**config.mk**
```make
export PLATFORM = ihp-sg13g2
export DESIGN_NAME = debug_cmd_initiator
export DESIGN_NICKNAME = d
export VERILOG_FILES = /design/src/rtl/debug_cmd_initiator.sv
export SDC_FILE = /design/constraint.sdc
export NUM_CORES = 1
export LEC_CHECK = 0
export CAP_MARGIN = 10
export CORE_MARGIN = 24
export CORE_UTILIZATION = 23
export CTS_CLUSTER_DIAMETER = 80
export DETAILED_ROUTE_END_ITERATION = 7
export DONT_BUFFER_PORTS = 1
export PLACE_DENSITY_LB_ADDON = 0.12
export SYNTH_ARGS = -nofsm -noshare
export SYNTH_HDL_FRONTEND = slang
export SYNTH_SLANG_ARGS = --single-unit
export TNS_END_PERCENT = 1
```
**constraint.sdc**
```tcl
create_clock -name clk -period 1.1 [get_ports clk]
set_input_delay 0.22 -clock clk [delete_from_list [all_inputs] [get_ports clk]]
set_output_delay 0.22 -clock clk [all_outputs]
set_load 0.02 [all_outputs]
```
**src/rtl/debug_cmd_initiator.sv**
```systemverilog
// Host-side master for the byte-wide debug command/response link: issues one command
// strobe per request and packs the response. Optional stats counters: DBG_INIT_STATS_EN.
module debug_cmd_initiator #(
  parameter int unsigned TIMEOUT_CYCLES = 64
) (
  input  logic        clk,
  input  logic        rst_n,
  input  logic        req_valid,
  output logic        req_ready,
  input  logic [7:0]  req_opcode,
  output logic [7:0]  debug_cmd,
  output logic        debug_cmd_valid,
  input  logic [7:0]  debug_resp,
  input  logic        debug_resp_valid,
  output logic        busy,
  output logic        rsp_valid,
  output logic [7:0]  rsp_opcode,
  output logic [31:0] rsp_data,
  output logic [2:0]  rsp_len,
  output logic        rsp_err_echo,
  output logic        rsp_err_timeout,
  output logic [7:0]  stray_count
`ifdef DBG_INIT_STATS_EN
  ,
  output logic [15:0] txn_count,
  output logic [15:0] err_count
`endif
);

  localparam int unsigned BYTE_W = 8;
  localparam int unsigned LEN_W  = 3;
  localparam int unsigned TMR_W  = 8;
  localparam int unsigned DATA_W = 32;
  localparam int unsigned STAT_W = 16;

  // The DONE cycle itself is the last idle cycle of the timeout window.
  localparam logic [TMR_W-1:0] TMR_LAST = TMR_W'(TIMEOUT_CYCLES - 2);

  typedef enum logic [1:0] {
    ST_IDLE,
    ST_ISSUE,
    ST_COLLECT,
    ST_DONE
  } state_t;

  state_t state_q, state_d;

  logic [LEN_W-1:0]  exp_len_q, exp_len_d;
  logic [BYTE_W-1:0] exp_echo_q, exp_echo_d;
  logic [TMR_W-1:0]  timer_q, timer_d;

  logic              req_ready_d, busy_d, rsp_valid_d;
  logic [BYTE_W-1:0] debug_cmd_d;
  logic              debug_cmd_valid_d;
  logic [BYTE_W-1:0] rsp_opcode_d;
  logic [DATA_W-1:0] rsp_data_d;
  logic [LEN_W-1:0]  rsp_len_d;
  logic              rsp_err_echo_d, rsp_err_timeout_d;
  logic [BYTE_W-1:0] stray_count_d;

  // Response length per opcode, including the echo byte.
  function automatic logic [LEN_W-1:0] exp_len_f(input logic [BYTE_W-1:0] op);
    case (op)
      8'h00, 8'h20: exp_len_f = LEN_W'(1);
      8'h01, 8'hF0: exp_len_f = LEN_W'(4);
      8'h02, 8'h04: exp_len_f = LEN_W'(3);
      8'h03, 8'h06: exp_len_f = LEN_W'(5);
      default:      exp_len_f = LEN_W'(2);
    endcase
  endfunction

  // Known opcodes echo themselves; unknown ones are answered with FF.
  function automatic logic [BYTE_W-1:0] exp_echo_f(input logic [BYTE_W-1:0] op);
    case (op)
      8'h00, 8'h01, 8'h02, 8'h03, 8'h04, 8'h05, 8'h06,
      8'h10, 8'h11, 8'h12, 8'h20, 8'h21, 8'h22, 8'hF0: exp_echo_f = op;
      default:                                         exp_echo_f = 8'hFF;
    endcase
  endfunction

  always_ff @(posedge clk or negedge rst_n) begin
    if (!rst_n) begin
      state_q         <= ST_IDLE;
      exp_len_q       <= '0;
      exp_echo_q      <= '0;
      timer_q         <= '0;
      req_ready       <= 1'b0;
      busy            <= 1'b0;
      debug_cmd       <= '0;
      debug_cmd_valid <= 1'b0;
      rsp_valid       <= 1'b0;
      rsp_opcode      <= '0;
      rsp_data        <= '0;
      rsp_len         <= '0;
      rsp_err_echo    <= 1'b0;
      rsp_err_timeout <= 1'b0;
      stray_count     <= '0;
    end else begin
      state_q         <= state_d;
      exp_len_q       <= exp_len_d;
      exp_echo_q      <= exp_echo_d;
      timer_q         <= timer_d;
      req_ready       <= req_ready_d;
      busy            <= busy_d;
      debug_cmd       <= debug_cmd_d;
      debug_cmd_valid <= debug_cmd_valid_d;
      rsp_valid       <= rsp_valid_d;
      rsp_opcode      <= rsp_opcode_d;
      rsp_data        <= rsp_data_d;
      rsp_len         <= rsp_len_d;
      rsp_err_echo    <= rsp_err_echo_d;
      rsp_err_timeout <= rsp_err_timeout_d;
      stray_count     <= stray_count_d;
    end
  end

  // Next state and next values of every registered output.
  always_comb begin
    state_d           = state_q;
    exp_len_d         = exp_len_q;
    exp_echo_d        = exp_echo_q;
    timer_d           = timer_q;
    rsp_opcode_d      = rsp_opcode;
    rsp_data_d        = rsp_data;
    rsp_len_d         = rsp_len;
    rsp_err_echo_d    = rsp_err_echo;
    rsp_err_timeout_d = rsp_err_timeout;
    stray_count_d     = stray_count;
    req_ready_d       = 1'b0;
    busy_d            = 1'b0;
    debug_cmd_d       = '0;
    debug_cmd_valid_d = 1'b0;
    rsp_valid_d       = 1'b0;

    if (debug_resp_valid && (state_q != ST_COLLECT) && (stray_count != 8'hFF)) begin
      stray_count_d = stray_count + BYTE_W'(1);
    end

    case (state_q)
      ST_IDLE: begin
        if (req_valid && req_ready) begin
          rsp_opcode_d      = req_opcode;
          exp_len_d         = exp_len_f(req_opcode);
          exp_echo_d        = exp_echo_f(req_opcode);
          rsp_data_d        = '0;
          rsp_len_d         = '0;
          rsp_err_echo_d    = 1'b0;
          rsp_err_timeout_d = 1'b0;
          state_d           = ST_ISSUE;
        end
      end
      ST_ISSUE: begin
        timer_d   = '0;
        rsp_len_d = '0;
        state_d   = ST_COLLECT;
      end
      ST_COLLECT: begin
        if (debug_resp_valid) begin
          timer_d = '0;
          case (rsp_len)
            3'd0:    rsp_err_echo_d = (debug_resp != exp_echo_q);
            3'd1:    rsp_data_d[7:0]   = debug_resp;
            3'd2:    rsp_data_d[15:8]  = debug_resp;
            3'd3:    rsp_data_d[23:16] = debug_resp;
            3'd4:    rsp_data_d[31:24] = debug_resp;
            default: ;
          endcase
          rsp_len_d = rsp_len + LEN_W'(1);
          if (rsp_len_d == exp_len_q) begin
            state_d = ST_DONE;
          end
        end else if (timer_q == TMR_LAST) begin
          rsp_err_timeout_d = 1'b1;
          state_d           = ST_DONE;
        end else begin
          timer_d = timer_q + TMR_W'(1);
        end
      end
      ST_DONE: begin
        state_d = ST_IDLE;
      end
      default: begin
        state_d = ST_IDLE;
      end
    endcase

    req_ready_d       = (state_d == ST_IDLE);
    busy_d            = (state_d != ST_IDLE);
    debug_cmd_valid_d = (state_d == ST_ISSUE);
    debug_cmd_d       = debug_cmd_valid_d ? rsp_opcode_d : '0;
    rsp_valid_d       = (state_d == ST_DONE);
  end

`ifdef DBG_INIT_STATS_EN
  // Saturating transaction and error tallies, advanced on each completion pulse.
  always_ff @(posedge clk or negedge rst_n) begin
    if (!rst_n) begin
      txn_count <= '0;
      err_count <= '0;
    end else if (rsp_valid) begin
      if (txn_count != '1) begin
        txn_count <= txn_count + STAT_W'(1);
      end
      if ((rsp_err_echo || rsp_err_timeout) && (err_count != '1)) begin
        err_count <= err_count + STAT_W'(1);
      end
    end
  end
`endif

endmodule

```
==> flow_metrics.env, run 1 <==
export IMPL_cp_common_cell="or2_1"
export IMPL_seqPwrFrac_pct=51.5
export IMPL_power_share_clock_pct=25.3
export IMPL_cp_required_ps=1280
export IMPL_first_iter_violations=49
export IMPL_ios=85
export IMPL_num_nets_final=424
export IMPL_cts_sinks=85
export IMPL_grt_max_degree=86
export IMPL_n_tap_cell=0
export IMPL_dr_wl_metal3_mm=6.84
export IMPL_yosys_area_share_simple_pct=14.5
export IMPL_synthMuxAreaShare_pct=9.58
export IMPL_layout_commonest_cell="dfrbpq_1"
export IMPL_arrival_ps=1220
export IMPL_clkSlewWorstSetupHoldPaths_ps=30
export IMPL_path_cells="or2_1 -> or2_1 -> buf_8 -> a221oi_1 -> buf_2 -> nand2b_1"
export IMPL_first_pass_iters=4
export IMPL_n_antenna_cell=0
export IMPL_wl_per_cell_um=37.0
export IMPL_power_density_nw_per_um2=1560
export IMPL_die_w_um=223
export IMPL_cpPeakStageDelay_ps=200
export IMPL_vias=2644
export IMPL_cts_max_level=4
export IMPL_drv_slew=0
export IMPL_num_rows=45
export IMPL_slowest_stage="dfrbpq_2"
export IMPL_synth_compound_area_share_pct=10.1
export IMPL_leakage_nw=1390
export IMPL_dieHeight_um=223
export IMPL_dp_cells=369
export IMPL_rsz0062_at_grt="yes"
export IMPL_yosysUniqueCellTypes=30
export IMPL_synth_comb_area_leader="simple AND/OR/NAND/NOR gates"
export IMPL_finalSetupViolations=0
export IMPL_yosys_register_bits=85
export IMPL_violations="fanout limit"
export IMPL_preCtsSetupSlack_ps=-66.7
export IMPL_synth_xor_area_share_pct=1.86
export IMPL_wl_metal2_mm=8.34
export IMPL_dr_wl_metal4_um=84
export IMPL_drv_fanout=1
export IMPL_layout_drive_gt1_share_pct=10.2
export IMPL_r2r_slack_ps=60
export IMPL_dieArea_um2=49500
export IMPL_finalWirelength_mm=15.3
export IMPL_first_global_vias=2738
export IMPL_initial_core_util_pct=23.6
export IMPL_synth_area_um2=7010
export IMPL_via_per_inst=6.40
export IMPL_clk_latency_ps=300
export IMPL_fin_ws_ps=62.1
export IMPL_fin_skew_ps=8.26
export IMPL_synth_area_leaders="dfrbpq_1 59%, mux2_1 9.6%, a21o_1 4.0%"
export IMPL_crit_family="simple AND/OR/NAND/NOR gates"
export IMPL_critPathLaunchType="flop"
export IMPL_grt_overflow=0
export IMPL_cap_viol_max_count=0
export IMPL_cts_buffers=17
export IMPL_vdd_drop_max_uv=20600
export IMPL_final_cell_mix="82 x dfrbpq_1, 40 x buf_1, 37 x mux2_1"
export IMPL_hpwl_mm=11.3
export IMPL_netlist_instances=341
export IMPL_p_switching_w=0.00330
export IMPL_fin_crit_ps=1040
export IMPL_netSwitchingFraction_pct=25.7
export IMPL_path_buf_inv=2
export IMPL_antenna_left=0
export IMPL_end_kind="flop"
export IMPL_slew_headroom_pct=90.8
export IMPL_p_int_w=0.00952
export IMPL_critPathKind="flop to flop"
export IMPL_yosysTopAreaCell="dfrbpq_1"
export IMPL_utilization_pct=27.8
export IMPL_yosysWarningCount=1
export IMPL_gr_usage_all_layers_pct=4.16
export IMPL_yosysTopAreaCellShare_pct=59.4
export IMPL_syn2layout_area_growth_pct=17.5
export IMPL_antenna_found_initial=0
export IMPL_synth_avg_cell_area_um2=20.5
export IMPL_synthFlopType="dfrbpq_1"
export IMPL_whs_ps=27.7
export IMPL_hold_viol=0
export IMPL_finalNonFillerCells=413
export IMPL_min_path_type="input port to asynchronous set/reset pin"
export IMPL_status="complete, but fails checks"
export IMPL_cts_tree="done"
export IMPL_grt_pass1_wl_mm=21.6
export IMPL_combPwrFrac_pct=23.2
export IMPL_worst_pin_slew_ps=230
export IMPL_fin_crit_sh_pct=94.4
export IMPL_max_freq_ghz=0.963
export IMPL_synth_seq_area_share_pct=59.4
export IMPL_drc=0
export IMPL_cts_root_buf="buf_8"
export IMPL_portBuffers=0
export IMPL_crit_fanout=7
export IMPL_synth_fp_nets=361
export IMPL_place_congestion=0.494
export IMPL_fp_coreArea_um2=29600
export IMPL_cts_buffer_depth=2
path summary, 6_finish.rpt:
path / start / end / cells past startpoint
setup / recovery: state_q[1] / exp_echo_q[1] / 6
hold / removal: rst_n / stray_count[7] / 0
setup reg to reg: state_q[1] / exp_echo_q[1] / 6
hold reg to reg: exp_len_q[2] / exp_len_q[2] / 2
max in group asynchronous: rst_n / rsp_data[30] / 0
min in group clk: req_opcode[4] / debug_cmd[4] / 2
flip-flops by register name, summed over array words and instances (netlist names), 2 cells and up:
| name | cells |
|---|---|
| rsp_opcode | 8 |
| debug_cmd | 8 |
| exp_echo_q | 7 |
| rsp_len | 3 |
| stray_count | 8 |
| timer_q | 8 |
| rsp_data | 32 |
| state_q | 2 |
| exp_len_q | 3 |
power by group through the flow:
stage / registers, W / clock network, W / logic [W]
final: 0.00660 / 0.00324 / 0.00297
after global routing: 0.00673 / 0.00344 / 0.00327
after CTS: 0.00666 / 0.00332 / 0.00291
after detailed placement: 0.00668 / 0 / 0.00288
after global placement: 0.00668 / 0 / 0.00285
after floorplan: 0.00651 / 0 / 0.00203
cells in the mapped netlist (5+ instances only):
cell type,number
a21o_1,22
a21oi_1,19
a22oi_1,7
and2_1,18
buf_1,6
buf_4,5
dfrbpq_1,85
inv_1,16
mux2_1,37
nand2_1,12
nand2b_1,14
nand3_1,7
nand4_1,5
nor2_1,10
nor2b_1,13
nor3_1,14
o21ai_1,17
xor2_1,6
cells by family after synthesis:
group | Yosys count
XOR/XNOR | 9
multiplexers | 37
AO/OA/AOI/OAI | 67
buffers and inverters | 33
AND/OR/NAND/NOR | 110
flip-flops | 85
metal layers:
metal / vias to the layer above / part of all wire (%) / track usage [%]
Metal5: - / 0 / 0
Metal4: 0 / 0.55 / 0
Metal3: 19 / 45 / 6.73
Metal2: 1240 / 55 / 10.3
Metal1: 1385 / - / -
cell type report:
class | count | area [um^2]
inverters | 17 | 94.3
repair buffers | 60 | 621
fillers | 1955 | 21400
flip-flops and latches | 85 | 4170
clock inverters | 11 | 59.9
multi-input cells | 223 | 2540
clock buffers | 17 | 749
repair_timing:
| item | CTS | global route |
|---|---|---|
| setup endpoints to repair | 26 | 56 |
| setup buffers | 4 | 9 |
| hold buffers | 0 | 3 |
| hold endpoints to repair | 0 | 3 |
| pin swaps | 1 | 6 |
| gates resized for setup | 2 | 8 |
metrics by stage:
stage | TNS, ps | cell area (um^2) | power (W)
final | 0 | 8230 | 0.0128
after global routing | -424 | 8230 | 0.0134
after floorplan | -68.7 | 7010 | 0.00855
after detailed placement | -1320 | 7230 | 0.00956
after global placement | -624 | 7230 | 0.00954
after CTS | 0 | 8080 | 0.0129
(Power assumes the default switching activity.)
==> run 2: changes to the inputs <==
- clock period: 1.1 -> 1.2 ns (I/O delays scaled with it)
==> run 2 against run 1 <==
Effect of this change:
- the run still ends with fanout limit unresolved
- die area is the same
- clock power shrank 8.3%
- clock skew shrank 4.3 ps
- highest routed layer unchanged
==> flow_metrics.env, run 2 (same netlist as run 1, synthesis figures left out) <==
export IMPL_postCtsSetupBuffers=0
export IMPL_clkSlewWorstSetupHoldPaths_ps=30
export IMPL_hpwl_mm=11.1
export IMPL_cap_viol_max_count=0
export IMPL_place_congestion=0.491
export IMPL_max_freq_ghz=0.897
export IMPL_min_path_type="input port to flop"
export IMPL_end_kind="flop"
export IMPL_cts_buffers=17
export IMPL_layout_drive_gt1_share_pct=8.79
export IMPL_num_nets_final=398
export IMPL_critPathLaunchType="flop"
export IMPL_slowest_stage="dfrbpq_1"
export IMPL_final_cell_mix="85 x dfrbpq_1, 37 x mux2_1, 27 x inv_1"
export IMPL_cts_sinks=85
export IMPL_path_cells="or2_1 -> or2_2 -> buf_4 -> buf_4 -> buf_2 -> a21o_1"
export IMPL_drv_slew=0
export IMPL_n_tap_cell=0
export IMPL_layout_commonest_cell="dfrbpq_1"
export IMPL_cts_max_level=4
export IMPL_first_iter_violations=86
export IMPL_wl_per_cell_um=39.1
export IMPL_finalWirelength_mm=15.2
export IMPL_fp_coreArea_um2=29600
export IMPL_grt_overflow=0
export IMPL_violations="fanout limit"
export IMPL_drc=0
export IMPL_slew_headroom_pct=90.2
export IMPL_die_w_um=223
export IMPL_first_pass_iters=4
export IMPL_rsz0062_at_grt="yes"
export IMPL_arrival_ps=1300
export IMPL_largest_reg_flops=32
export IMPL_gr_usage_all_layers_pct=4.19
export IMPL_cp_common_cell="buf_4"
export IMPL_antenna_found_initial=0
export IMPL_power_density_nw_per_um2=1440
export IMPL_cpPeakStageDelay_ps=220
export IMPL_top_register="rsp_data"
export IMPL_r2r_slack_ps=90
export IMPL_n_antenna_cell=0
export IMPL_cts_root_buf="buf_8"
export IMPL_first_global_vias=2774
export IMPL_fin_crit_ps=1110
export IMPL_cts_tree="done"
export IMPL_grt_pass1_wl_mm=21.9
export IMPL_grt_max_degree=86
export IMPL_syn2layout_area_growth_pct=13.3
export IMPL_via_per_inst=6.54
export IMPL_cts_buffer_depth=2
export IMPL_fin_tns_setup_ps=0
export IMPL_ios=85
export IMPL_crit_fanout=8
export IMPL_drv_fanout=1
export IMPL_leakage_nw=1400
export IMPL_finalSetupViolations=0
export IMPL_portBuffers=0
export IMPL_initial_core_util_pct=23.6
export IMPL_num_rows=45
export IMPL_hold_viol=0
export IMPL_worst_pin_slew_ps=246
export IMPL_status="complete, but fails checks"
export IMPL_fin_skew_ps=4.01
export IMPL_cp_required_ps=1380
export IMPL_whs_ps=37.5
export IMPL_vdd_drop_max_uv=33900
export IMPL_fin_crit_sh_pct=92.9
export IMPL_critPathKind="flop to flop"
export IMPL_antenna_left=0
export IMPL_dieArea_um2=49500
export IMPL_dieHeight_um=223
export IMPL_vias=2532
export IMPL_clk_latency_ps=300
[run 2: cell types whose count changed in the layout (fill, tap and decap cells not counted), moves of 2 or more]
| cell | previous run | this run |
|---|---|---|
| buf_4 | 2 | 4 |
| dlygate4sd3_1 | 3 | 0 |
| buf_8 | 9 | 4 |
| buf_1 | 40 | 23 |
| dfrbpq_1 | 82 | 85 |
| dfrbpq_2 | 3 | 0 |
| buf_2 | 7 | 4 |
[run 2: worst max-delay path: cells and delay by family, from the launching register on]
family / cells / cell delay [ps]
and+or+nand+nor: 2 / 340
AOI/OAI and AO/OA: 1 / 120
buffers and inverters: 3 / 310
DFF: 1 / 220
[run 2: where the power goes]
part | switching (W) | internal, W
Sequential | 0.000844 | 0.00522
Clock | 0.000944 | 0.00202
Combinational | 0.00116 | 0.00128
[run 2: path summary, 6_finish.rpt]
path	cells after the start	end	start
setup / recovery	6	rsp_opcode[1]	state_q[1]
hold / removal	1	debug_cmd[3]	req_opcode[3]
max in group asynchronous	0	exp_echo_q[3]	rst_n
setup reg to reg	6	rsp_opcode[1]	state_q[1]
hold reg to reg	2	exp_len_q[2]	exp_len_q[2]
min in group asynchronous	0	stray_count[7]	rst_n
[run 2: timing repair]
item                       4_1_cts  5_1_grt
setup endpoints to repair        0       40
gates resized for setup          0        5
hold endpoints to repair         0        0
hold buffers                     0        0
[run 2: layer usage]
metal | vias to the layer above | part of all wire (%) | global-route usage (%) | wire, um
Metal3 | 8 | 47 | 7.11 | 7160
Metal4 | 0 | 0.38 | 0.0718 | 58
Metal1 | 1335 | - | - | -
Metal5 | - | 0 | 0 | 0
Metal2 | 1189 | 52 | 9.85 | 7930
[run 2: final cells by class]
cell class | count | area [um^2]
fillers | 1992 | 21700
multi-input cells | 223 | 2540
flip-flops and latches | 85 | 4160
clock buffers | 17 | 749
repair buffers | 34 | 332
clock inverters | 11 | 59.9
inverters | 17 | 94.3
[run 2: through the flow]
stage	util [%]	cell area, um^2	setup slack [ps]	power, W	instances
2_1_floorplan	-	7010	95.7	0.00784	341
3_3_place_gp	24.0	7110	-24.2	0.00864	359
3_5_place_dp	24.0	7110	-25.3	0.00863	359
4_1_cts	26.7	7920	19.1	0.0117	387
5_1_grt	26.8	7940	-1.63	0.0121	387
6_report	26.8	7940	85.7	0.0115	387
==> run 3: changes to the inputs <==
- CORE_MARGIN: 24 -> 18
- TNS_END_PERCENT: 1 -> not set
==> run 3 against run 2 <==
Effect of this change:
- the run still ends with fanout limit unresolved
- fmax up 0.80%
- final cell count decreased by 0.26%
- sequential share of layout area about the same
- non-clock buffer count down 1
- utilization about the same
- clock skew increased by 2.4 ps
- critical path type unchanged
==> flow_metrics.env, run 3 (same netlist as run 1, synthesis figures left out) <==
export IMPL_status="complete, but fails checks"
export IMPL_violations="fanout limit"
export IMPL_via_per_inst=6.65
export IMPL_fin_tns_setup_ps=0
export IMPL_antenna_found_initial=0
export IMPL_path_cells="nand2b_1 -> buf_8 -> nand4_1 -> nor3_2 -> mux2_1"
export IMPL_slew_headroom_pct=88.9
export IMPL_max_freq_ghz=0.905
export IMPL_hold_path_startpoint="req_opcode[3]"
export IMPL_cts_buffer_depth=2
export IMPL_reg2reg_depth=5
export IMPL_rsz0062_at_grt="no"
export IMPL_fillers=1990
export IMPL_clk_latency_ps=300
export IMPL_min_path_type="input port to flop"
export IMPL_grt_overflow=0
export IMPL_hpwl_mm=10.8
export IMPL_antenna_left=0
export IMPL_utilization_pct=26.8
export IMPL_cts_sinks=85
export IMPL_fin_skew_ps=6.44
export IMPL_cts_tree="done"
export IMPL_timing_rr_start="state_q[0]"
export IMPL_gr_usage_all_layers_pct=4.60
export IMPL_n_tap_cell=0
export IMPL_crit_family="simple AND/OR/NAND/NOR gates"
export IMPL_power_density_nw_per_um2=1450
export IMPL_fin_crit_ps=1110
export IMPL_cp_required_ps=1380
export IMPL_cpPeakStageDelay_ps=240
export IMPL_crit_start="state_q[0]"
export IMPL_drv_slew=0
export IMPL_top_register="rsp_data"
export IMPL_end_kind="flop"
export IMPL_dieHeight_um=211
export IMPL_grt_pass1_wl_mm=22.0
export IMPL_preCtsSetupSlack_ps=-80.5
export IMPL_fin_ws_ps=94.6
export IMPL_finalWirelength_mm=14.8
export IMPL_dieArea_um2=44300
export IMPL_largest_reg_flops=32
export IMPL_r2r_slack_ps=90
export IMPL_cts_buffers=17
export IMPL_arrival_ps=1280
export IMPL_num_rows=45
export IMPL_portBuffers=0
export IMPL_initial_core_util_pct=23.6
export IMPL_cap_viol_max_count=0
export IMPL_grt_max_degree=86
export IMPL_drv_fanout=1
export IMPL_first_global_vias=2702
export IMPL_ios=85
export IMPL_leakage_nw=1400
export IMPL_finalSetupViolations=0
export IMPL_first_iter_violations=108
export IMPL_layout_drive_gt1_share_pct=8.81
export IMPL_whs_path_depth=1
export IMPL_clkSlewWorstSetupHoldPaths_ps=30
export IMPL_fp_coreArea_um2=29600
export IMPL_fin_crit_sh_pct=92.1
export IMPL_cts_max_level=4
export IMPL_n_antenna_cell=0
export IMPL_wl_per_cell_um=38.3
export IMPL_final_cell_mix="85 x dfrbpq_1, 37 x mux2_1, 27 x inv_1"
export IMPL_layout_commonest_cell="dfrbpq_1"
export IMPL_place_congestion=0.503
export IMPL_crit_fanout=8
export IMPL_die_w_um=211
export IMPL_vias=2568
export IMPL_syn2layout_area_growth_pct=13.4
export IMPL_hold_path_end="debug_cmd[3]"
export IMPL_worstReg2RegEnd="stray_count[6]"
export IMPL_drc=0
export IMPL_cts_root_buf="buf_8"
export IMPL_critPathKind="flop to flop"
export IMPL_whs_ps=40.4
export IMPL_slowest_stage="dfrbpq_1"
export IMPL_num_nets_final=397
export IMPL_worst_pin_slew_ps=278
export IMPL_vdd_drop_max_uv=13700
export IMPL_hold_viol=0
export IMPL_critPathLaunchType="flop"
export IMPL_first_pass_iters=4
export IMPL_path_buf_inv=1
export IMPL_holdBufCountCts=0
## run 3: cell count changes in the layout (fill, tap and decap cells not counted), sizes merged
cell	previous run	this run
buf	51	50
## run 3: stage by stage
step | instance area [um^2] | instances | power, W
2_1_floorplan | 7010 | 341 | 0.00784
3_3_place_gp | 7110 | 357 | 0.00862
3_5_place_dp | 7110 | 357 | 0.00864
4_1_cts | 7930 | 385 | 0.0117
5_1_grt | 7940 | 386 | 0.0121
6_report | 7940 | 386 | 0.0115
## run 3: worst max path at each step
| stage | endpoint | slack (ps) | cells after the start |
|---|---|---|---|
| after floorplan | rsp_data[10] | 100 | 8 |
| after global placement | exp_echo_q[3] | -80 | 6 |
| after detailed placement | exp_echo_q[3] | -80 | 6 |
| after CTS | rsp_opcode[7] | 20 | 6 |
| after global routing | exp_echo_q[2] | 0.9 | 6 |
| final | stray_count[6] | 90 | 5 |
## run 3: power breakdown
part,internal [W],switching [W]
Combinational,0.00131,0.00116
Sequential,0.00522,0.000832
Clock,0.00202,0.000956
## run 3: cell type report
| cell class | count | area, um^2 | area share (%) |
|---|---|---|---|
| Inverter | 17 | 94.3 | 1.19 |
| Clock inverter | 11 | 59.9 | 0.754 |
| Sequential cell | 85 | 4160 | 52.4 |
| Multi-Input combinational cell | 223 | 2540 | 31.9 |
| Timing Repair Buffer | 33 | 339 | 4.27 |
| Clock buffer | 17 | 749 | 9.43 |
## run 3: repair_timing
| action | CTS | global route |
|---|---|---|
| setup endpoints to repair | 6 | 20 |
| setup buffers | 0 | 1 |
| gates resized for setup | 2 | 3 |
| pin swaps | 0 | 2 |
## run 3: routing by layer
metal	part of all wire (%)	GRT usage, %	routed length [um]	vias up
Metal1	-	-	-	1331
Metal2	54	11.4	7910	1231
Metal3	46	7.40	6840	6
Metal4	0.14	0	21	0
Metal5	0	0	0	-
